File: src/rtl/pixel_fetch_pkg.sv
// Shared VGA geometry, color codes and the pipeline bundle for pixel_fetch.
// Also holds the canvas address helper shared by read and write paths.
package pixel_fetch_pkg;

  localparam int H_ACT    = 640;
  localparam int V_ACT    = 480;
  localparam int CANVAS_W = 320;
  localparam int CANVAS_H = 240;
  localparam int ADDR_W   = 17;
  localparam int BRUSH_R  = 4;

  typedef logic [2:0]        color_t;
  typedef logic [ADDR_W-1:0] addr_t;

  localparam color_t COLOR_BLANK = 3'b000;

  typedef struct packed {
    logic active;
    logic hsync_n;
    logic vsync_n;
    logic brush;
  } strobe_t;

  // row*320 + col as two shifts and adds
  function automatic addr_t canvas_addr(
    input logic [8:0] row,
    input logic [8:0] col
  );
    addr_t r;
    addr_t c;
    r = addr_t'(row);
    c = addr_t'(col);
    return (r << 8) + (r << 6) + c;
  endfunction

endpackage

File: src/rtl/pixel_fetch_if.sv
// Paint request handshake between the command interface and pixel_fetch.
// The command side drives the request, pixel_fetch answers with ready.
interface pixel_fetch_if;
  import pixel_fetch_pkg::*;

  logic       paintValid;
  logic       paintReady;
  logic [8:0] paintX;
  logic [7:0] paintY;
  color_t     paintColor;

  modport master (
    output paintValid,
    output paintX,
    output paintY,
    output paintColor,
    input  paintReady
  );

  modport slave (
    input  paintValid,
    input  paintX,
    input  paintY,
    input  paintColor,
    output paintReady
  );

endinterface

File: src/rtl/pixel_fetch_brush_hit.sv
// Square-window test of the scan position against the brush centre.
// Differences are signed so a cursor near a screen edge clips naturally.
module brush_hit
  import pixel_fetch_pkg::*;
(
  input  logic [9:0] x_i,
  input  logic [9:0] y_i,
  input  logic [9:0] cur_x_i,
  input  logic [9:0] cur_y_i,
  input  logic       active_i,
  output logic       hit_o
);

  logic signed [10:0] dx;
  logic signed [10:0] dy;
  logic [10:0]        adx;
  logic [10:0]        ady;

  assign dx  = $signed({1'b0, x_i}) - $signed({1'b0, cur_x_i});
  assign dy  = $signed({1'b0, y_i}) - $signed({1'b0, cur_y_i});
  assign adx = dx[10] ? 11'(-dx) : 11'(dx);
  assign ady = dy[10] ? 11'(-dy) : 11'(dy);

  assign hit_o = active_i
              && (adx <= 11'(BRUSH_R))
              && (ady <= 11'(BRUSH_R));

endmodule

File: src/rtl/pixel_fetch.sv
// Framebuffer fetch stage: scan position to address, color and brush two
// cycles later with matching strobes; owns the blanking-time write port.
module pixel_fetch
  import pixel_fetch_pkg::*;
(
  input  logic         clk,
  input  logic         reset_n,
  input  logic [9:0]   x,
  input  logic [9:0]   y,
  input  logic         active,
  input  logic         hsync_n,
  input  logic         vsync_n,
  input  logic [9:0]   cursorX,
  input  logic [9:0]   cursorY,
  input  logic         cursorValid,
  pixel_fetch_if.slave paint,
  output addr_t        fbAddr,
  output logic         fbWe,
  output color_t       fbWdata,
  input  color_t       fbRdata,
  output color_t       colorCode,
  output logic         brush,
  output logic         activeOut,
  output logic         hsyncOut_n,
  output logic         vsyncOut_n
);

  localparam strobe_t STROBE_IDLE = '{
    active:  1'b0,
    hsync_n: 1'b1,
    vsync_n: 1'b1,
    brush:   1'b0
  };

  logic       accept;
  logic       hit;
  logic       vs_fall;

  addr_t      fb_addr_q, fb_addr_d;
  logic       fb_we_q, fb_we_d;
  color_t     fb_wdata_q, fb_wdata_d;

  logic [9:0] pend_x_q, pend_x_d;
  logic [9:0] pend_y_q, pend_y_d;
  logic [9:0] live_x_q, live_x_d;
  logic [9:0] live_y_q, live_y_d;
  logic       vs_q;

  strobe_t    s1_q, s1_d;
  strobe_t    s2_q;
  strobe_t    out_q;
  color_t     color_q, color_d;

  assign paint.paintReady = !active && reset_n;
  assign accept = paint.paintValid && paint.paintReady;
  assign vs_fall = vs_q && !vsync_n;

  brush_hit u_brush_hit (
    .x_i      (x),
    .y_i      (y),
    .cur_x_i  (live_x_q),
    .cur_y_i  (live_y_q),
    .active_i (active),
    .hit_o    (hit)
  );

  always_comb begin
    fb_addr_d  = canvas_addr(y[9:1], x[9:1]);
    fb_we_d    = 1'b0;
    fb_wdata_d = fb_wdata_q;
    if (accept) begin
      fb_addr_d  = canvas_addr({1'b0, paint.paintY}, paint.paintX);
      fb_we_d    = 1'b1;
      fb_wdata_d = paint.paintColor;
    end
  end

  // live cursor only moves at frame start so the brush never tears
  always_comb begin
    pend_x_d = cursorValid ? cursorX : pend_x_q;
    pend_y_d = cursorValid ? cursorY : pend_y_q;
    live_x_d = vs_fall ? pend_x_q : live_x_q;
    live_y_d = vs_fall ? pend_y_q : live_y_q;
  end

  always_comb begin
    s1_d = '{
      active:  active,
      hsync_n: hsync_n,
      vsync_n: vsync_n,
      brush:   hit
    };
    color_d = s2_q.active ? fbRdata : COLOR_BLANK;
  end

  always_ff @(posedge clk) begin
    if (!reset_n) begin
      fb_addr_q  <= '0;
      fb_we_q    <= 1'b0;
      fb_wdata_q <= COLOR_BLANK;
      pend_x_q   <= '0;
      pend_y_q   <= '0;
      live_x_q   <= '0;
      live_y_q   <= '0;
      vs_q       <= 1'b1;
      s1_q       <= STROBE_IDLE;
      s2_q       <= STROBE_IDLE;
      out_q      <= STROBE_IDLE;
      color_q    <= COLOR_BLANK;
    end else begin
      fb_addr_q  <= fb_addr_d;
      fb_we_q    <= fb_we_d;
      fb_wdata_q <= fb_wdata_d;
      pend_x_q   <= pend_x_d;
      pend_y_q   <= pend_y_d;
      live_x_q   <= live_x_d;
      live_y_q   <= live_y_d;
      vs_q       <= vsync_n;
      s1_q       <= s1_d;
      s2_q       <= s1_q;
      out_q      <= s2_q;
      color_q    <= color_d;
    end
  end

  assign fbAddr     = fb_addr_q;
  assign fbWe       = fb_we_q;
  assign fbWdata    = fb_wdata_q;
  assign colorCode  = color_q;
  assign brush      = out_q.brush;
  assign activeOut  = out_q.active;
  assign hsyncOut_n = out_q.hsync_n;
  assign vsyncOut_n = out_q.vsync_n;

endmodule

File: src/flat_wrapper.sv
// flat-port wrapper written by rule: the top's interface ports become plain ports
module pixel_fetch_flat import pixel_fetch_pkg::*;
  (clk, reset_n, x, y, active, hsync_n, vsync_n, cursorX, cursorY, cursorValid, fbAddr, fbWe, fbWdata, fbRdata, colorCode, brush, activeOut, hsyncOut_n, vsyncOut_n, paint_paintValid, paint_paintX, paint_paintY, paint_paintColor, paint_paintReady);
  pixel_fetch_if paint_i ();
  input  logic clk;
  input  logic reset_n;
  input  logic [9:0] x;
  input  logic [9:0] y;
  input  logic active;
  input  logic hsync_n;
  input  logic vsync_n;
  input  logic [9:0] cursorX;
  input  logic [9:0] cursorY;
  input  logic cursorValid;
  output addr_t fbAddr;
  output logic fbWe;
  output color_t fbWdata;
  input  color_t fbRdata;
  output color_t colorCode;
  output logic brush;
  output logic activeOut;
  output logic hsyncOut_n;
  output logic vsyncOut_n;
  input wire logic [$bits(paint_i.paintValid)-1:0] paint_paintValid;
  input wire logic [$bits(paint_i.paintX)-1:0] paint_paintX;
  input wire logic [$bits(paint_i.paintY)-1:0] paint_paintY;
  input wire logic [$bits(paint_i.paintColor)-1:0] paint_paintColor;
  output wire logic [$bits(paint_i.paintReady)-1:0] paint_paintReady;
  assign paint_i.paintValid = paint_paintValid;
  assign paint_i.paintX = paint_paintX;
  assign paint_i.paintY = paint_paintY;
  assign paint_i.paintColor = paint_paintColor;
  assign paint_paintReady = paint_i.paintReady;
  pixel_fetch u_core (.clk(clk), .reset_n(reset_n), .x(x), .y(y), .active(active), .hsync_n(hsync_n), .vsync_n(vsync_n), .cursorX(cursorX), .cursorY(cursorY), .cursorValid(cursorValid), .paint(paint_i), .fbAddr(fbAddr), .fbWe(fbWe), .fbWdata(fbWdata), .fbRdata(fbRdata), .colorCode(colorCode), .brush(brush), .activeOut(activeOut), .hsyncOut_n(hsyncOut_n), .vsyncOut_n(vsyncOut_n));
endmodule
File: config.mk
export PLATFORM = asap7
export DESIGN_NAME = pixel_fetch_flat
export DESIGN_NICKNAME = d
export VERILOG_FILES = /design/src/rtl/pixel_fetch_pkg.sv /design/src/rtl/pixel_fetch_if.sv /design/src/rtl/pixel_fetch_brush_hit.sv /design/src/rtl/pixel_fetch.sv /design/src/flat_wrapper.sv
export SDC_FILE = /design/constraint.sdc
export NUM_CORES = 1
export LEC_CHECK = 0
export BUFFER_PORTS_ARGS = -buffer_cell BUFx2_ASAP7_75t_R
export CAP_MARGIN = 20
export CORE_AREA = 1 1 13.2 13.4
export CORNER = TC
export DETAILED_ROUTE_END_ITERATION = 12
export DIE_AREA = 0 0 14.2 14.4
export PLACE_DENSITY = 0.73
export SETUP_SLACK_MARGIN = 10.0
export SLEW_MARGIN = 15
export SYNTH_ARGS = -nofsm -noshare
export SYNTH_HDL_FRONTEND = slang
export SYNTH_SLANG_ARGS = --single-unit
export TNS_END_PERCENT = 30
File: constraint.sdc
# times in ps, capacitances in fF
create_clock -name clk -period 810 [get_ports clk]
set_input_delay 40.5 -clock clk [delete_from_list [all_inputs] [get_ports clk]]
set_output_delay 40.5 -clock clk [all_outputs]
set_load 10 [all_outputs]
File: asap7_excerpts/config.mk
# From asap7/config.mk (excerpt)
# A value set with ?= is a default, which the design's own settings replace.
export DONT_USE_CELLS          = *x1p*_ASAP7* *xp*_ASAP7*
export DONT_USE_CELLS          += SDF* ICG*
export PLACE_DENSITY ?= 0.60
export MIN_ROUTING_LAYER       ?= M2
export MIN_CLK_ROUTING_LAYER   ?= M4
export MAX_ROUTING_LAYER       ?= M7
File: asap7_excerpts/tech.lef
# From asap7/lef/asap7_tech_1x_201209.lef (excerpt)
LAYER M1
  TYPE ROUTING ;
  DIRECTION VERTICAL ;
  PITCH 0.036 ;
  WIDTH 0.018 ;
END M1
LAYER M2
  TYPE ROUTING ;
  DIRECTION HORIZONTAL ;
  WIDTH 0.018 ;
  PITCH 0.045 0.036 ;
END M2
LAYER M3
  TYPE ROUTING ;
  DIRECTION VERTICAL ;
  PITCH 0.036 ;
  WIDTH 0.018 ;
END M3
LAYER M4
  TYPE ROUTING ;
  DIRECTION HORIZONTAL ;
  PITCH 0.048 ;
  WIDTH 0.024 ;
END M4
LAYER M5
  TYPE ROUTING ;
  DIRECTION VERTICAL ;
  PITCH 0.048 ;
  WIDTH 0.024 ;
END M5
LAYER M6
  TYPE ROUTING ;
  DIRECTION HORIZONTAL ;
  PITCH 0.064 ;
  WIDTH 0.032 ;
END M6
LAYER M7
  TYPE ROUTING ;
  DIRECTION VERTICAL ;
  PITCH 0.064 ;
  WIDTH 0.032 ;
  TYPE ROUTING ;
  DIRECTION VERTICAL ;
END M7
# From asap7/lef/asap7sc7p5t_28_R_1x_220121a.lef (excerpt)
SITE asap7sc7p5t
  CLASS CORE ;
  SIZE 0.054 BY 0.270 ;
END asap7sc7p5t
File: asap7_excerpts/setRC.tcl
# From asap7/setRC.tcl (excerpt)
# Resistance in kohm and capacitance in fF, per um of wire. Final timing uses extracted values instead.
set_layer_rc -layer M2 -resistance 4.62311E-02 -capacitance 1.84542E-01
set_layer_rc -layer M3 -resistance 3.63251E-02 -capacitance 1.53955E-01
set_layer_rc -layer M4 -resistance 2.03083E-02 -capacitance 1.89434E-01
set_layer_rc -layer M5 -resistance 1.93005E-02 -capacitance 1.71593E-01
set_layer_rc -layer M6 -resistance 1.18619E-02 -capacitance 1.76146E-01
set_layer_rc -layer M7 -resistance 1.25311E-02 -capacitance 1.47030E-01
set_wire_rc -signal -resistance 3.23151E-02 -capacitance 1.73323E-01
set_wire_rc -clock -resistance 5.13971E-02 -capacitance 1.44549E-01
File: asap7_excerpts/cells.lib
/* Excerpt of the cell library that the flow read, with its values unchanged. Cells: for some kinds
   of gate, the type with the most instances after synthesis of run 1. It also covers part of the
   worst setup path after synthesis of run 1. Some of that path's arcs have their delay table, in
   full. Of an arc's conditions, only those that set its delay on the path are kept. Further tables
   are examples, with their first few index points only. All files have the units and conditions of
   the first. Everything else is left out. */
/* asap7/lib/NLDM/asap7sc7p5t_AO_RVT_TT_nldm_211120.lib.gz */
library (asap7sc7p5t_AO_RVT_TT_nldm_211120) {
  delay_model : table_lookup;
  capacitive_load_unit (1,ff);
  leakage_power_unit : "1pW";
  time_unit : "1ps";
  voltage_unit : "1V";
  input_threshold_pct_fall : 50;
  input_threshold_pct_rise : 50;
  nom_temperature : 25;
  nom_voltage : 0.7;
  output_threshold_pct_fall : 50;
  output_threshold_pct_rise : 50;
  slew_lower_threshold_pct_fall : 10;
  slew_lower_threshold_pct_rise : 10;
  slew_upper_threshold_pct_fall : 90;
  slew_upper_threshold_pct_rise : 90;
  operating_conditions (PVT_0P7V_25C) {
    process : 1;
    temperature : 25;
    voltage : 0.7;
  }
  lu_table_template (delay_template_7x7_x1) {
    variable_1 : input_net_transition;
    variable_2 : total_output_net_capacitance;
  }
  cell (AO21x1_ASAP7_75t_R) {
    area : 0.08748;
    leakage_power () {
      value : 121.333;
    }
    pin (Y) {
      direction : output;
      function : "(A1 * A2) + (B)";
    }
    pin (A1) {
      direction : input;
      capacitance : 0.556025;
    }
    pin (A2) {
      direction : input;
      capacitance : 0.57002;
    }
    pin (B) {
      direction : input;
      capacitance : 0.570737;
    }
  }
  cell (AO221x1_ASAP7_75t_R) {
    area : 0.1458;
    pin (Y) {
      direction : output;
      function : "(A1 * A2) + (B1 * B2) + (C)";
      timing () {
        related_pin : "A2";
        timing_sense : positive_unate;
        timing_type : combinational;
        when : "(A1 * B1 * !B2 * !C)";
        cell_fall (delay_template_7x7_x1) {
          index_1 ("5, 10, 20, 40, 80, 160, 320");
          index_2 ("0.72, 1.44, 2.88, 5.76, 11.52, 23.04, 46.08");
          values ( \
            "29.4369, 33.0056, 38.9583, 49.2764, 68.417, 105.92, 180.633", \
            "30.7324, 34.3262, 40.2662, 50.5874, 69.7405, 107.228, 181.943", \
            "32.96, 36.5586, 42.5101, 52.8192, 71.9826, 109.478, 184.189", \
            "36.8443, 40.4554, 46.4079, 56.742, 75.904, 113.389, 188.104", \
            "42.5604, 46.3394, 52.4755, 62.9746, 82.2067, 119.742, 194.447", \
            "50.7205, 54.7259, 61.1414, 71.9487, 91.3744, 129.072, 203.753", \
            "61.9792, 66.3897, 73.3545, 84.6073, 104.347, 142.064, 216.844" \
          );
        }
      }
    }
    pin (A1) {
      direction : input;
      capacitance : 0.47191;
    }
    pin (A2) {
      direction : input;
      capacitance : 0.437606;
    }
    pin (B1) {
      direction : input;
      capacitance : 0.517836;
    }
    pin (B2) {
      direction : input;
      capacitance : 0.484954;
    }
    pin (C) {
      direction : input;
      capacitance : 0.481658;
    }
  }
}
/* asap7/lib/NLDM/asap7sc7p5t_INVBUF_RVT_TT_nldm_220122.lib.gz */
library (asap7sc7p5t_INVBUF_RVT_TT_nldm_211120) {
  cell (INVx1_ASAP7_75t_R) {
    area : 0.04374;
    leakage_power () {
      value : 51.1588;
    }
    pin (Y) {
      direction : output;
      function : "!A";
    }
    pin (A) {
      direction : input;
      capacitance : 0.619928;
    }
  }
}
/* asap7/lib/NLDM/asap7sc7p5t_OA_RVT_TT_nldm_211120.lib.gz */
library (asap7sc7p5t_OA_RVT_TT_nldm_211120) {
  lu_table_template (delay_template_7x7_x1) {
    variable_1 : input_net_transition;
    variable_2 : total_output_net_capacitance;
  }
  power_lut_template (power_template_7x7_x1) {
    variable_1 : input_transition_time;
    variable_2 : total_output_net_capacitance;
  }
  cell (OA211x2_ASAP7_75t_R) {
    area : 0.11664;
    leakage_power () {
      value : 158.446;
    }
    pin (Y) {
      direction : output;
      function : "(A1 * B * C) + (A2 * B * C)";
      timing () {
        related_pin : "B";
        timing_sense : positive_unate;
        timing_type : combinational;
        when : "(A1 * A2 * C)";
        cell_fall (delay_template_7x7_x1) {
          index_1 ("5, 10, 20, 40, 80, 160, 320");
          index_2 ("1.44, 2.88, 5.76, 11.52, 23.04, 46.08, 92.16");
          values ( \
            "35.09, 39.0991, 45.5272, 56.2338, 75.6081, 113.393, 188.486", \
            "36.8354, 40.8781, 47.2683, 57.9714, 77.4708, 115.231, 190.341", \
            "40.1358, 44.159, 50.5925, 61.3056, 80.8182, 118.601, 193.693", \
            "47.7278, 51.6978, 58.1822, 68.9126, 88.4301, 126.244, 201.343", \
            "61.6576, 65.7377, 72.195, 82.9658, 102.491, 140.269, 215.308", \
            "82.877, 87.5061, 94.5731, 105.796, 125.486, 163.275, 238.28", \
            "113.474, 118.779, 126.622, 138.773, 158.961, 196.839, 271.905" \
          );
        }
      }
      internal_power () {
        related_pin : "C";
        when : "(!A1 * A2 * B)";
        rise_power (power_template_7x7_x1) {
          index_1 ("5, 10");
          index_2 ("1.44, 2.88");
          values ( \
            "0.182451, 0.188444", \
            "0.18054, 0.186668" \
          );
        }
      }
    }
    pin (A1) {
      direction : input;
      capacitance : 0.488092;
    }
    pin (A2) {
      direction : input;
      capacitance : 0.516908;
    }
    pin (B) {
      direction : input;
      capacitance : 0.393812;
    }
    pin (C) {
      direction : input;
      capacitance : 0.404454;
    }
  }
}
/* asap7/lib/NLDM/asap7sc7p5t_SEQ_RVT_TT_nldm_220123.lib */
library (asap7sc7p5t_SEQ_RVT_TT_nldm_220123) {
  power_lut_template (passive_power_template_7x1) {
    variable_1 : input_transition_time;
  }
  cell (DFFHQNx1_ASAP7_75t_R) {
    area : 0.2916;
    leakage_power () {
      value : 229.737;
    }
    pin (QN) {
      direction : output;
      function : "IQN";
    }
    pin (CLK) {
      direction : input;
      capacitance : 0.474736;
      internal_power () {
        when : "(!D * !QN)";
        fall_power (passive_power_template_7x1) {
          index_1 ("5, 10, 20");
          values ( \
            "0.573837, 0.570405, 0.564506" \
          );
        }
      }
    }
    pin (D) {
      direction : input;
      capacitance : 0.558822;
    }
    ff (IQN,IQNN) {
      clocked_on : "CLK";
      next_state : "!D";
    }
  }
}
/* asap7/lib/NLDM/asap7sc7p5t_SIMPLE_RVT_TT_nldm_211120.lib.gz */
library (asap7sc7p5t_SIMPLE_RVT_TT_nldm_211120) {
  lu_table_template (delay_template_7x7_x1) {
    variable_1 : input_net_transition;
    variable_2 : total_output_net_capacitance;
  }
  cell (FAx1_ASAP7_75t_R) {
    area : 0.20412;
    pin (CON) {
      direction : output;
      function : "(!A * !B) + (!A * !CI) + (!B * !CI)";
    }
    pin (SN) {
      direction : output;
      function : "(A * B * !CI) + (A * !B * CI) + (!A * B * CI) + (!A * !B * !CI)";
      timing () {
        related_pin : "CON";
        timing_sense : negative_unate;
        timing_type : combinational_fall;
        when : "(A * B * !CI)";
        cell_fall (delay_template_7x7_x1) {
          index_1 ("5, 10, 20, 40, 80, 160, 320");
          index_2 ("0.72, 1.44, 2.88, 5.76, 11.52, 23.04, 46.08");
          values ( \
            "9.12427, 12.398, 18.7909, 31.5272, 56.9556, 107.771, 209.391", \
            "10.8285, 14.1095, 20.6066, 33.3658, 58.81, 109.612, 211.192", \
            "14.0135, 17.6039, 24.0146, 36.8151, 62.3052, 113.18, 214.715", \
            "18.2866, 23.1746, 31.0126, 44.0089, 69.345, 120.212, 221.661", \
            "23.8213, 30.5483, 41.0534, 57.5739, 83.5708, 133.98, 235.823", \
            "30.8099, 39.9598, 54.6252, 76.8691, 110.184, 161.981, 263.522", \
            "39.1439, 51.6344, 71.6335, 102.424, 148.252, 215.907, 320.89" \
          );
        }
      }
    }
    pin (A) {
      direction : input;
      capacitance : 1.82696;
    }
    pin (B) {
      direction : input;
      capacitance : 1.99671;
    }
    pin (CI) {
      direction : input;
      capacitance : 1.49446;
    }
  }
  cell (NAND2x1_ASAP7_75t_R) {
    area : 0.08748;
    leakage_power () {
      value : 91.2355;
    }
    pin (Y) {
      direction : output;
      function : "(!A) + (!B)";
    }
    pin (A) {
      direction : input;
      capacitance : 0.990183;
    }
    pin (B) {
      direction : input;
      capacitance : 0.990331;
    }
  }
}
The excerpt's cells in the synthesized netlist of run 1

Instances and area:

| cell             | count | total area (µm²) |
|---|---|---|
| INVx1            | 85    | 3.718 |
| DFFHQNx1         | 76    | 22.162 |
| NAND2x1          | 68    | 5.949 |
| OA211x2          | 55    | 6.415 |
| AO21x1           | 39    | 3.412 |
| FAx1             | 11    | 2.245 |
| AO221x1          | 4     | 0.583 |
| other types (36) | 240   | 28.285 |
| all cells        | 578   | 72.769 |

Slew, load and delay along the worst setup path after synthesis of run 1

Ideal clock, no wire load.

Path kind: input port to flip-flop
Arrival at the input port: 40.5 ps

Arc by arc:

| cell    | timing arc | edge in and out | input transition (ps) | fanout | load (fF) | cell delay (ps) |
|---|---|---|---|---|---|---|
| BUFx2   | A to Y     | rise to rise    | 0.0                   | 7      | 6.63      | 26.5 |
| INVx1   | A to Y     | rise to fall    | 32.6                  | 2      | 3.82      | 25.6 |
| FAx1    | B to CON   | fall to rise    | 31.7                  | 1      | 1.82      | 37.8 |
| FAx1    | CON to SN  | rise to fall    | 53.4                  | 1      | 0.62      | 19.4 |
| INVx1   | A to Y     | fall to rise    | 25.8                  | 1      | 2.00      | 19.3 |
| FAx1    | B to CON   | rise to fall    | 23.7                  | 1      | 1.49      | 26.3 |
| FAx1    | CI to CON  | fall to rise    | 33.2                  | 2      | 2.11      | 38.7 |
| INVx1   | A to Y     | rise to fall    | 58.7                  | 1      | 0.59      | 14.2 |
| AND3x1  | A to Y     | fall to fall    | 16.3                  | 2      | 0.98      | 18.7 |
| AO21x1  | B to Y     | fall to fall    | 10.3                  | 2      | 2.08      | 27.5 |
| FAx1    | CI to CON  | fall to rise    | 18.8                  | 1      | 0.62      | 21.9 |
| INVx1   | A to Y     | rise to fall    | 34.1                  | 6      | 4.11      | 27.1 |
| MAJx2   | C to Y     | fall to fall    | 33.7                  | 1      | 0.44      | 32.7 |
| AO221x1 | A2 to Y    | fall to fall    | 9.2                   | 1      | 0.57      | 29.7 |
| OA21x2  | B to Y     | fall to fall    | 11.3                  | 1      | 0.55      | 17.3 |
| OR3x1   | C to Y     | fall to fall    | 8.4                   | 1      | 0.39      | 27.1 |
| OA211x2 | B to Y     | fall to fall    | 10.0                  | 1      | 0.56      | 34.3 |

Data arrival time: 484.6 ps
Data required time: 803.2 ps
Setup slack: 318.7 ps

==> results of run 1 <==
[worst max-delay path, cell delays in order]
cell and delay, ps:
BUFx2 22, INVx1 16, FAx1 63, AND2x2 35, FAx1 22, INVx1 24
FAx1 42, INVx1 20, AND3x1 21, AO21x1 21, AO33x2 37, AO21x1 30
OR3x1 30, OA211x2 38, XOR2x2 35, OA211x2 24
[cell families after synthesis]
kind of cell	after synthesis	synth area share (%)
flops	76	30.5
simple gates	162	20.2
fa+ha+maj	25	5.61
buf+inv	120	8.96
compound gates	132	20.8
xor+xnor	63	13.9
[per-stage QoR]
step / util [%] / std cells / setup slack (ps) / area, µm² / power (mW)
global placement: 54.1 / 733 / 281 / 79.9 / 0.246
global route: 56.2 / 763 / 322 / 82.9 / 0.333
CTS: 56.2 / 763 / 340 / 82.9 / 0.325
floorplan: - / 578 / 319 / 72.8 / 0.231
finish: 56.2 / 763 / 335 / 82.9 / 0.323
detailed placement: 54.1 / 733 / 267 / 79.9 / 0.247
[area by class of cell]
class                   count  share of cell area, %
clock inverters             2                  0.211
inverters                  85                   4.48
clock buffers              12                   2.02
flip-flops and latches     76                   26.7
multi-input cells         382                   53.2
repair buffers            116                   10.2
well taps                  90                   3.16
[flip-flops by register name, indices dropped and copies added (netlist names)]
| register | cells |
|---|---|
| u_core.live_x_q | 10 |
| u_core.vsyncOut_n | 1 |
| u_core.pend_y_q | 10 |
| u_core.pend_x_q | 10 |
| u_core.fbWe | 1 |
| u_core.brush | 1 |
| u_core.activeOut | 1 |
| u_core.fbAddr | 17 |
| u_core.s2_q | 4 |
| u_core.hsyncOut_n | 1 |
| u_core.fbWdata | 3 |
| u_core.colorCode | 3 |
| u_core.vs_q | 1 |
| u_core.live_y_q | 10 |
| u_core.s1_q | 3 |
[worst paths after layout]
path | from | to | cells past startpoint
setup / recovery | paint_paintY[2] | u_core.fbAddr[15]$_SDFF_PN0_ | 16
hold reg to reg | u_core.s1_q[2]$_SDFF_PN1_ | u_core.s2_q[2]$_SDFF_PN1_ | 1
hold / removal | cursorX[9] | u_core.pend_x_q[9]$_SDFFE_PN0P_ | 2
setup reg to reg | u_core.live_y_q[1]$_SDFFE_PN0P_ | u_core.s1_q[0]$_SDFF_PN0_ | 12
[routing by layer]
| metal | up-vias | part of all wire (%) |
|---|---|---|
| M6 | 0 | 0 |
| M7 | - | 0 |
| M2 | 2607 | 39 |
| M1 | 2075 | - |
| M4 | 42 | 12 |
| M5 | 0 | 4.2 |
| M3 | 235 | 45 |
[power by group]
group	switching, mW	leakage, nW	internal [mW]
logic	0.0589	45.9	0.0584
registers	0.00611	17.1	0.120
clock network	0.0380	2.44	0.0409
total	0.103	65.5	0.219
[timing repair]
action	in CTS	in global routing
hold endpoints to repair	16	0
hold buffers	16	0
setup buffers	0	0
resized for setup	0	0
setup endpoints to repair	0	0
[synthesized netlist by cell type (2+ instances only)]
cell      count
OAI21x1       5
AO21x1       39
BUFx2        30
AO22x1        2
XNOR2x1       2
BUFx6f        2
AO32x1        5
OA211x2      55
XOR2x2       28
AO221x1       4
OA22x2        3
NAND2x1      68
OA21x2        7
FAx1         11
MAJx2        14
NOR2x1        9
NAND3x1       2
OR2x2        13
OA31x2        2
DFFHQNx1     76
INVx1        85
AOI22x1       2
AND2x2       26
AND4x1        4
OR3x1        12
AND3x1       20
OR4x1         3
XNOR2x2      33
BUFx4f        2
==> results.md, run 1 <==
- Status: complete, no violations
- Area growth syn-to-layout: 14.0%
- GRT Overall Usage: 7.58%
- Largest cells by area after synthesis: DFFHQNx1 (30%), OA211x2 (8.8%), NAND2x1 (8.2%)
- Core Box Area: 148 µm²
- Slew @ Worst Pin: 240 ps
- Commonest cells after routing, fill and taps aside: BUFx2 (114), INVx1 (85), DFFHQNx1 (76), NAND2x1 (68), OA211x2 (55)
- Final hold slack: 5.78 ps
- Setup TNS: 0 ps
- Overflow after GRT: 0
- Syn_nets: 659
- Fin crit share: 58.6%
- Grt M2 use: 17.4%
- Yosys cell types: 43
- TritonRoute pass-1 iters: 4
- H-Tree Depth: 3
- Worst-path clk slew: 24 ps
- Slew headroom: 25.1%
- M4 Track Usage GR: 3.17%
- Ys Warns: 1
- Min Tclk post-route: 475 ps
- Routed WL per cell: 1.62 µm
- Total die area: 204 µm²
- Flip-flop and latch area: 22.2 µm²
- Worst Path Class, Setup: input port to flop
- Top Ports: 99
- Gpl congestion: 0.565
- Sequential area share after synthesis: 30.5%
- Initial Util: 49.3%
- Drc violations: 0
- Nets: 751
- Yosys reg bits: 76
- M3 Track Usage GR: 13.8%
- Area leader, netlist: DFFHQNx1
- Pin count of the biggest net entering global routing: 75
- M2 wire length: 487 µm
- # diodes: 0
- Max-Cap Viols: 0
- Global routing's busiest layer: M2
- Layout cell share with drive strength beyond 1: 47.4%
- Clk sinks: 76
- Setup crit start kind: input port
- Commonest non-fill, non-tap cell in the layout: BUFx2
- Top-area cell type share of the netlist area: 30.5%
- Multi-input logic area: 44.1 µm²
- Vias in the first global route: 4,611
- RSZ-0062 raised after global routing: false
- IO buf count: 98
- Cell Pwr Density: 3890 nW/µm²
- Number of vias per cell: 6.50
- Die width: 14.2 µm
- Fillers: 797
- M3 wire len: 552 µm
- Wire length on M4: 146 µm
- Die height: 14.4 µm
- Main synth FF type: DFFHQNx1
- Mapped Cells: 578
- Clk_skew: 4.02 ps
- CP endpoint kind: flop
- Ys async rst share: 0%
- Root Driver: BUFx4
- Iter 0 DRT Violations: 133
- Syn Area/Cell: 0.126 µm²
- Final setup viols: 0
- Lkg Pwr: 65.5 nW
- Arr. time, crit path: 525 ps
- CTS Buf Count: 9
- Global-route wire length before repair: 2.05 mm
- Largest fanout on the critical path: 6
- Flop2flop setup slack: 388 ps
- Worst hold path class: input port to flop
- Maximum vdd ir drop: 0.00130 V
- Vias: 4,959
- Worst skew pair latency: 63 ps
- Worst EP required: 860 ps
- CTS tree: done
- Synthesized cell area: 72.8 µm²
- Max Root-Sink Buffers: 2
- Final ANT Viol Nets: 0
- Final hold vios: 0
- Drt total wl: 1.24 mm
- Num rows: 45
- Post-DP HPWL: 970 µm
- Peak Freq: 2110 MHz
- Final max-slew violation count: 0
No activity file was read; power rests on OpenSTA's default activity.
==> run 2, diff against run 1 <==
--- a/config.mk
+++ b/config.mk
@@ -11,7 +11,7 @@
 export CORNER = TC
 export DETAILED_ROUTE_END_ITERATION = 12
 export DIE_AREA = 0 0 14.2 14.4
-export PLACE_DENSITY = 0.73
+export PLACE_DENSITY = 0.76
 export SETUP_SLACK_MARGIN = 10.0
 export SLEW_MARGIN = 15
 export SYNTH_ARGS = -nofsm -noshare
==> constraint.sdc (replaced) <==
# times in ps, capacitances in fF
create_clock -name clk -period 385 [get_ports clk]
set_input_delay 19.25 -clock clk [delete_from_list [all_inputs] [get_ports clk]]
set_output_delay 19.25 -clock clk [all_outputs]
set_load 10 [all_outputs]
==> results.md, run 2 (synthesis results as in run 1) <==
- Design area: 92.4 µm² (was 82.9 µm²)
- Drt total wl: 1.39 mm (was 1.24 mm)
- Root Driver: BUFx4 (unchanged)
- Clk_skew: 4.59 ps (was 4.02 ps)
- GRT Overall Usage: 8.56% (was 7.58%)
- Peak Freq: 2400 MHz
- Final core utilization: 62.6% (was 56.2%)
- Commonest non-fill, non-tap cell in the layout: BUFx2 (unchanged)
- Max Root-Sink Buffers: 2 (unchanged)
- Pin count of the biggest net entering global routing: 74 (was 75)
- Final worst slack: -31.6 ps (was 335 ps)
- H-Tree Depth: 3 (unchanged)
- Largest fanout on the critical path: 3 (was 6)
- Die width: 14.2 µm (unchanged)
- Core Box Area: 148 µm² (unchanged)
- Fin crit share: 108%
- Setup crit start kind: flop (was input port)
- M3 wire len: 668 µm (was 552 µm)
- Initial Util: 49.3% (unchanged)
- Final setup viols: 3 (was 0)
- Cell Pwr Density: 7580 nW/µm² (was 3890 nW/µm²)
- Final ANT Viol Nets: 0 (unchanged)
- Lkg Pwr: 76.6 nW (was 65.5 nW)
- Area growth syn-to-layout: 26.9% (was 14.0%)
- Max FFs per register: 17 (unchanged)
- Routed WL per cell: 1.57 µm (was 1.62 µm)
- Overflow after GRT: 0 (unchanged)
- Final hold slack: 2.81 ps (was 5.78 ps)
- Iter 0 DRT Violations: 114 (was 133)
- Number of vias per cell: 6.20 (was 6.50)
- Drc violations: 0 (unchanged)
- Failing checks: negative setup slack
- Total die area: 204 µm² (unchanged)
- Final max-slew violation count: 0 (unchanged)
- M2 wire length: 527 µm (was 487 µm)
- CTS Buf Count: 9 (unchanged)
- CTS tree: done (unchanged)
- Worst Path Class, Setup: flop to flop (was input port to flop)
- # diodes: 0 (unchanged)
- Maximum vdd ir drop: 0.00233 V (was 0.00130 V)
- Post-DP HPWL: 1.05 mm (was 970 µm)
- TritonRoute pass-1 iters: 4 (unchanged)
- Gpl congestion: 0.590 (was 0.565)
- Global-route wire length before repair: 2.30 mm (was 2.05 mm)
- Fillers: 726 (was 797)
- CP endpoint kind: flop (unchanged)
- IO buf count: 98 (unchanged)
- Status: finished with violations (was complete, no violations)
- Nets: 869 (was 751)
- Area after DPL: 84.7 µm² (was 79.9 µm²)
- Min Tclk post-route: 417 ps
- Layout cell share with drive strength beyond 1: 55.9% (was 47.4%)
- RSZ-0062 raised after global routing: true (was false)
- Num rows: 45 (unchanged)
- Worst hold path class: input port to flop (unchanged)
- Top Ports: 99 (unchanged)
- Wire length on M4: 145 µm (was 146 µm)
- Slew headroom: 43.3% (was 25.1%)
- Final hold vios: 0 (unchanged)
- Worst-path clk slew: 26 ps (was 24 ps)
- Vias: 5,474 (was 4,959)
- Vias in the first global route: 5,324 (was 4,611)
- Worst EP required: 437 ps (was 860 ps)
- Worst slack, placed: -114 ps (was 267 ps)
- Clk sinks: 76 (unchanged)
- Arr. time, crit path: 469 ps (was 525 ps)
- Max-Cap Viols: 0 (unchanged)
- Power Total: 701 µW (was 323 µW)
- Die height: 14.4 µm (unchanged)
- Commonest cells after routing, fill and taps aside: BUFx2 (177), INVx1 (81), DFFHQNx1 (76), NAND2x1 (68), BUFx3 (58) (was BUFx2 (114), INVx1 (85), DFFHQNx1 (76), NAND2x1 (68), OA211x2 (55))
- Slew @ Worst Pin: 181 ps (was 240 ps)
- Worst skew pair latency: 66 ps (was 63 ps)
## run 2: cell types whose count changed in the layout (fill, tap and decap cells not counted), sizes merged
cell / before / now
BUF: 128 / 246
INV: 87 / 89
## run 2: critical path, cell delays in order, from the launching register on
cell and delay, ps:
DFFHQNx1 65, NAND2x1 24, AO21x1 25, FAx1 25, MAJx2 36, AO221x1 28, AND2x2 24, MAJx2 28
MAJx2 28, XOR2x2 36, AO21x1 17, AND4x1 32, AND5x2 33
## run 2: report_power, final
group	total, mW	switching, mW	internal [mW]
registers	0.264	0.0115	0.253
clock network	0.154	0.0878	0.0661
logic	0.282	0.134	0.148
total	0.701	0.234	0.467
## run 2: layer usage
| layer | vias to the layer above | share of wire, % | GRT usage (%) |
|---|---|---|---|
| M1 | 2314 | - | - |
| M2 | 2863 | 38 | 18.1 |
| M3 | 254 | 48 | 17.3 |
| M4 | 43 | 10 | 3.46 |
| M5 | 0 | 3.5 | 2.80 |
| M6 | 0 | 0 | 0 |
| M7 | - | 0 | 0 |
## run 2: through the flow
stage | std cells | TNS (ps)
finish | 883 | -71.7
global route | 883 | -103
CTS | 883 | -65.7
detailed placement | 785 | -313
global placement | 785 | -269
floorplan | 578 | -212
## run 2: cell type report
| class | count | area, µm² | share of cell area, % |
|---|---|---|---|
| timing repair buffer | 234 | 17.9 | 19.4 |
| clock inverter | 4 | 0.379 | 0.410 |
| multi-input combinational | 382 | 44.1 | 47.7 |
| inverter | 85 | 3.91 | 4.23 |
| clock buffer | 12 | 1.31 | 1.42 |
| tap | 90 | 2.62 | 2.84 |
| sequential | 76 | 22.2 | 24.0 |
## run 2: worst paths after layout
check	start	to	slack [ps]	depth (start not counted)
setup / recovery	u_core.live_y_q[1]$_SDFFE_PN0P_	u_core.s1_q[0]$_SDFF_PN0_	-32	12
hold / removal	vsync_n	u_core.vs_q$_SDFF_PN1_	3	5
setup reg to reg	u_core.live_y_q[1]$_SDFFE_PN0P_	u_core.s1_q[0]$_SDFF_PN0_	-32	12
hold reg to reg	u_core.s2_q[2]$_SDFF_PN1_	u_core.hsyncOut_n$_SDFF_PN1_	46	1
## run 2: repair_timing
item                                    CTS  global route
setup buffers                             2             0
pin swaps                                 6             1
hold buffers                             80             0
resized for setup                         2             0
endpoints found under the setup margin    3             3
hold endpoints to repair                 36             0
==> run 3, diff against run 2 <==
--- a/config.mk
+++ b/config.mk
@@ -7,11 +7,11 @@
 export LEC_CHECK = 0
 export BUFFER_PORTS_ARGS = -buffer_cell BUFx2_ASAP7_75t_R
 export CAP_MARGIN = 20
-export CORE_AREA = 1 1 13.2 13.4
+export CORE_AREA = 1 1 13 13.2
 export CORNER = TC
 export DETAILED_ROUTE_END_ITERATION = 12
-export DIE_AREA = 0 0 14.2 14.4
-export PLACE_DENSITY = 0.76
+export DIE_AREA = 0 0 14 14.2
+export PLACE_DENSITY = 0.81
 export SETUP_SLACK_MARGIN = 10.0
 export SLEW_MARGIN = 15
 export SYNTH_ARGS = -nofsm -noshare
==> results.md, run 3 (synthesis results as in run 1) <==
- Gpl congestion: 0.586 (was 0.590)
- Clk_skew: 4.71 ps (was 4.59 ps)
- Final worst slack: -33.6 ps (was -31.6 ps)
- Worst hold path class: input port to flop (unchanged)
- Post-DP HPWL: 1.06 mm (was 1.05 mm)
- Commonest cells after routing, fill and taps aside: BUFx2 (181), INVx1 (81), DFFHQNx1 (76), NAND2x1 (68), BUFx3 (58) (was BUFx2 (177), INVx1 (81), DFFHQNx1 (76), NAND2x1 (68), BUFx3 (58))
- Cell mode on critical path: MAJx2 (unchanged)
- Failing checks: negative setup slack (unchanged)
- Setup crit start kind: flop (unchanged)
- Max Root-Sink Buffers: 2 (unchanged)
- Status: finished with violations (unchanged)
- CTS Buf Count: 9 (unchanged)
- Worst skew pair latency: 66 ps (about the same)
- Vias in the first global route: 5,710 (was 5,324)
- Cell Pwr Density: 7510 nW/µm² (was 7580 nW/µm²)
- Final setup viols: 3 (unchanged)
- Final hold vios: 0 (unchanged)
- Global-route wire length before repair: 2.41 mm (was 2.30 mm)
- Min Tclk post-route: 419 ps (was 417 ps)
- Final max-slew violation count: 0 (unchanged)
- Clk sinks: 76 (unchanged)
- Area growth syn-to-layout: 27.9% (was 26.9%)
- Cells along the critical path: NAND2x1 > AO21x1 > FAx1 > MAJx2 > AO221x1 > AND2x2 > MAJx2 > MAJx2 > XOR2x2 > AO21x1 > AND4x1 > AND5x2 (unchanged)
- RSZ-0062 raised after global routing: true (unchanged)
- Die width: 14 µm (was 14.2 µm)
- Worst Path Class, Setup: flop to flop (unchanged)
- Max FFs per register: 17 (unchanged)
- Layout cell share with drive strength beyond 1: 56.3% (was 55.9%)
- Fin crit share: 109% (was 108%)
- Nets: 874 (was 869)
- Area after DPL: 84.6 µm² (was 84.7 µm²)
- Final core utilization: 65.6% (was 62.6%)
- Worst-path clk slew: 28 ps (was 26 ps)
- Final ANT Viol Nets: 0 (unchanged)
- Initial Util: 51.3% (was 49.3%)
- CP endpoint kind: flop (unchanged)
- CTS tree: done (unchanged)
- Top Ports: 99 (unchanged)
- Critical path's slowest cell: DFFHQNx1 (unchanged)
- TritonRoute pass-1 iters: 4 (unchanged)
- Design area: 93.1 µm² (was 92.4 µm²)
- Overflow after GRT: 0 (unchanged)
- Arr. time, crit path: 471 ps (was 469 ps)
- Drc violations: 0 (unchanged)
- Vias: 5,633 (was 5,474)
- Iter 0 DRT Violations: 102 (was 114)
- Dpl cells: 783 (was 785)
- Post-Layout Cell Count: 886 (was 883)
- Top cell family by delay on the critical path: adder cells (unchanged)
- Total die area: 199 µm² (was 204 µm²)
- Drt total wl: 1.43 mm (was 1.39 mm)
- Largest fanout on the critical path: 3 (unchanged)
- IO buf count: 98 (unchanged)
- Pin count of the biggest net entering global routing: 73 (was 74)
- Critical Path Max Stage Delay: 64 ps (was 65 ps)
- Die height: 14.2 µm (was 14.4 µm)
- # diodes: 0 (unchanged)
- Worst path bufs/invs: 0 (unchanged)
- Lkg Pwr: 77.1 nW (was 76.6 nW)
- Power Total: 699 µW (was 701 µW)
- Slew headroom: 46.0% (was 43.3%)
- Routed WL per cell: 1.62 µm (was 1.57 µm)
- Num rows: 44 (was 45)
- Number of vias per cell: 6.36 (was 6.20)
- Peak Freq: 2390 MHz (was 2400 MHz)
- Max-Cap Viols: 0 (unchanged)
- GRT Overall Usage: 9.21% (was 8.56%)
- Worst EP required: 438 ps (was 437 ps)
- Slew @ Worst Pin: 173 ps (was 181 ps)
- Root Driver: BUFx4 (unchanged)
- Core Box Area: 142 µm² (was 148 µm²)
- H-Tree Depth: 3 (unchanged)
- Maximum vdd ir drop: 0.00196 V (was 0.00233 V)
- Commonest non-fill, non-tap cell in the layout: BUFx2 (unchanged)
## run 3: tightest hold or removal path, stage by stage
cell and delay, ps:
BUFx2 15, BUFx2 17, BUFx2 17, AO21x1 19
## run 3: per-layer routing
metal	track usage, %	vias to the layer above	routed length [µm]
M1	-	2324	-
M2	18.4	3001	526
M3	20.0	252	725
M4	3.11	56	125
M5	3.14	0	56
M6	0	0	0
M7	0	-	0
## run 3: report_power, final
| group | leakage (nW) | switching (mW) | total [mW] | internal [mW] |
|---|---|---|---|---|
| sequential | 17.1 | 0.0115 | 0.264 | 0.253 |
| combinational | 58.0 | 0.135 | 0.284 | 0.148 |
| clock | 1.96 | 0.0969 | 0.151 | 0.0538 |
| total | 77.1 | 0.244 | 0.699 | 0.455 |
## run 3: path summary, 6_finish.rpt
path	from	endpoint	slack, ps	depth (start not counted)
max reg2reg	u_core.live_y_q[1]$_SDFFE_PN0P_	u_core.s1_q[0]$_SDFF_PN0_	-34	12
max	u_core.live_y_q[1]$_SDFFE_PN0P_	u_core.s1_q[0]$_SDFF_PN0_	-34	12
min	paint_paintColor[0]	u_core.fbWdata[0]$_SDFFE_PN0P_	5	4
min reg2reg	u_core.s2_q[2]$_SDFF_PN1_	u_core.hsyncOut_n$_SDFF_PN1_	46	1
## run 3: final cells by class
class / count / area, µm²
Fill cell: 681 / 48.7
Multi-Input combinational cell: 382 / 44.1
Sequential cell: 76 / 22.2
Timing Repair Buffer: 239 / 18.3
Inverter: 85 / 3.91
Tap cell: 88 / 2.57
Clock inverter: 7 / 1.14
Clock buffer: 9 / 0.919
## run 3: per-stage QoR
stage               hold WS (ps)  setup TNS [ps]  setup slack (ps)
floorplan                   20.6            -212             -77.9
global placement            38.8            -268              -101
detailed placement          39.0            -307              -112
CTS                         2.59           -67.7             -35.0
global route                1.07            -102             -46.1
finish                      5.27           -66.3             -33.6
## run 3: timing repair
action / CTS / global route
setup buffers: 1 / 1
hold endpoints to repair: 36 / 0
hold buffers: 85 / 0
pin swaps: 7 / 4
setup endpoints to repair: 3 / 4
gates resized for setup: 2 / 1
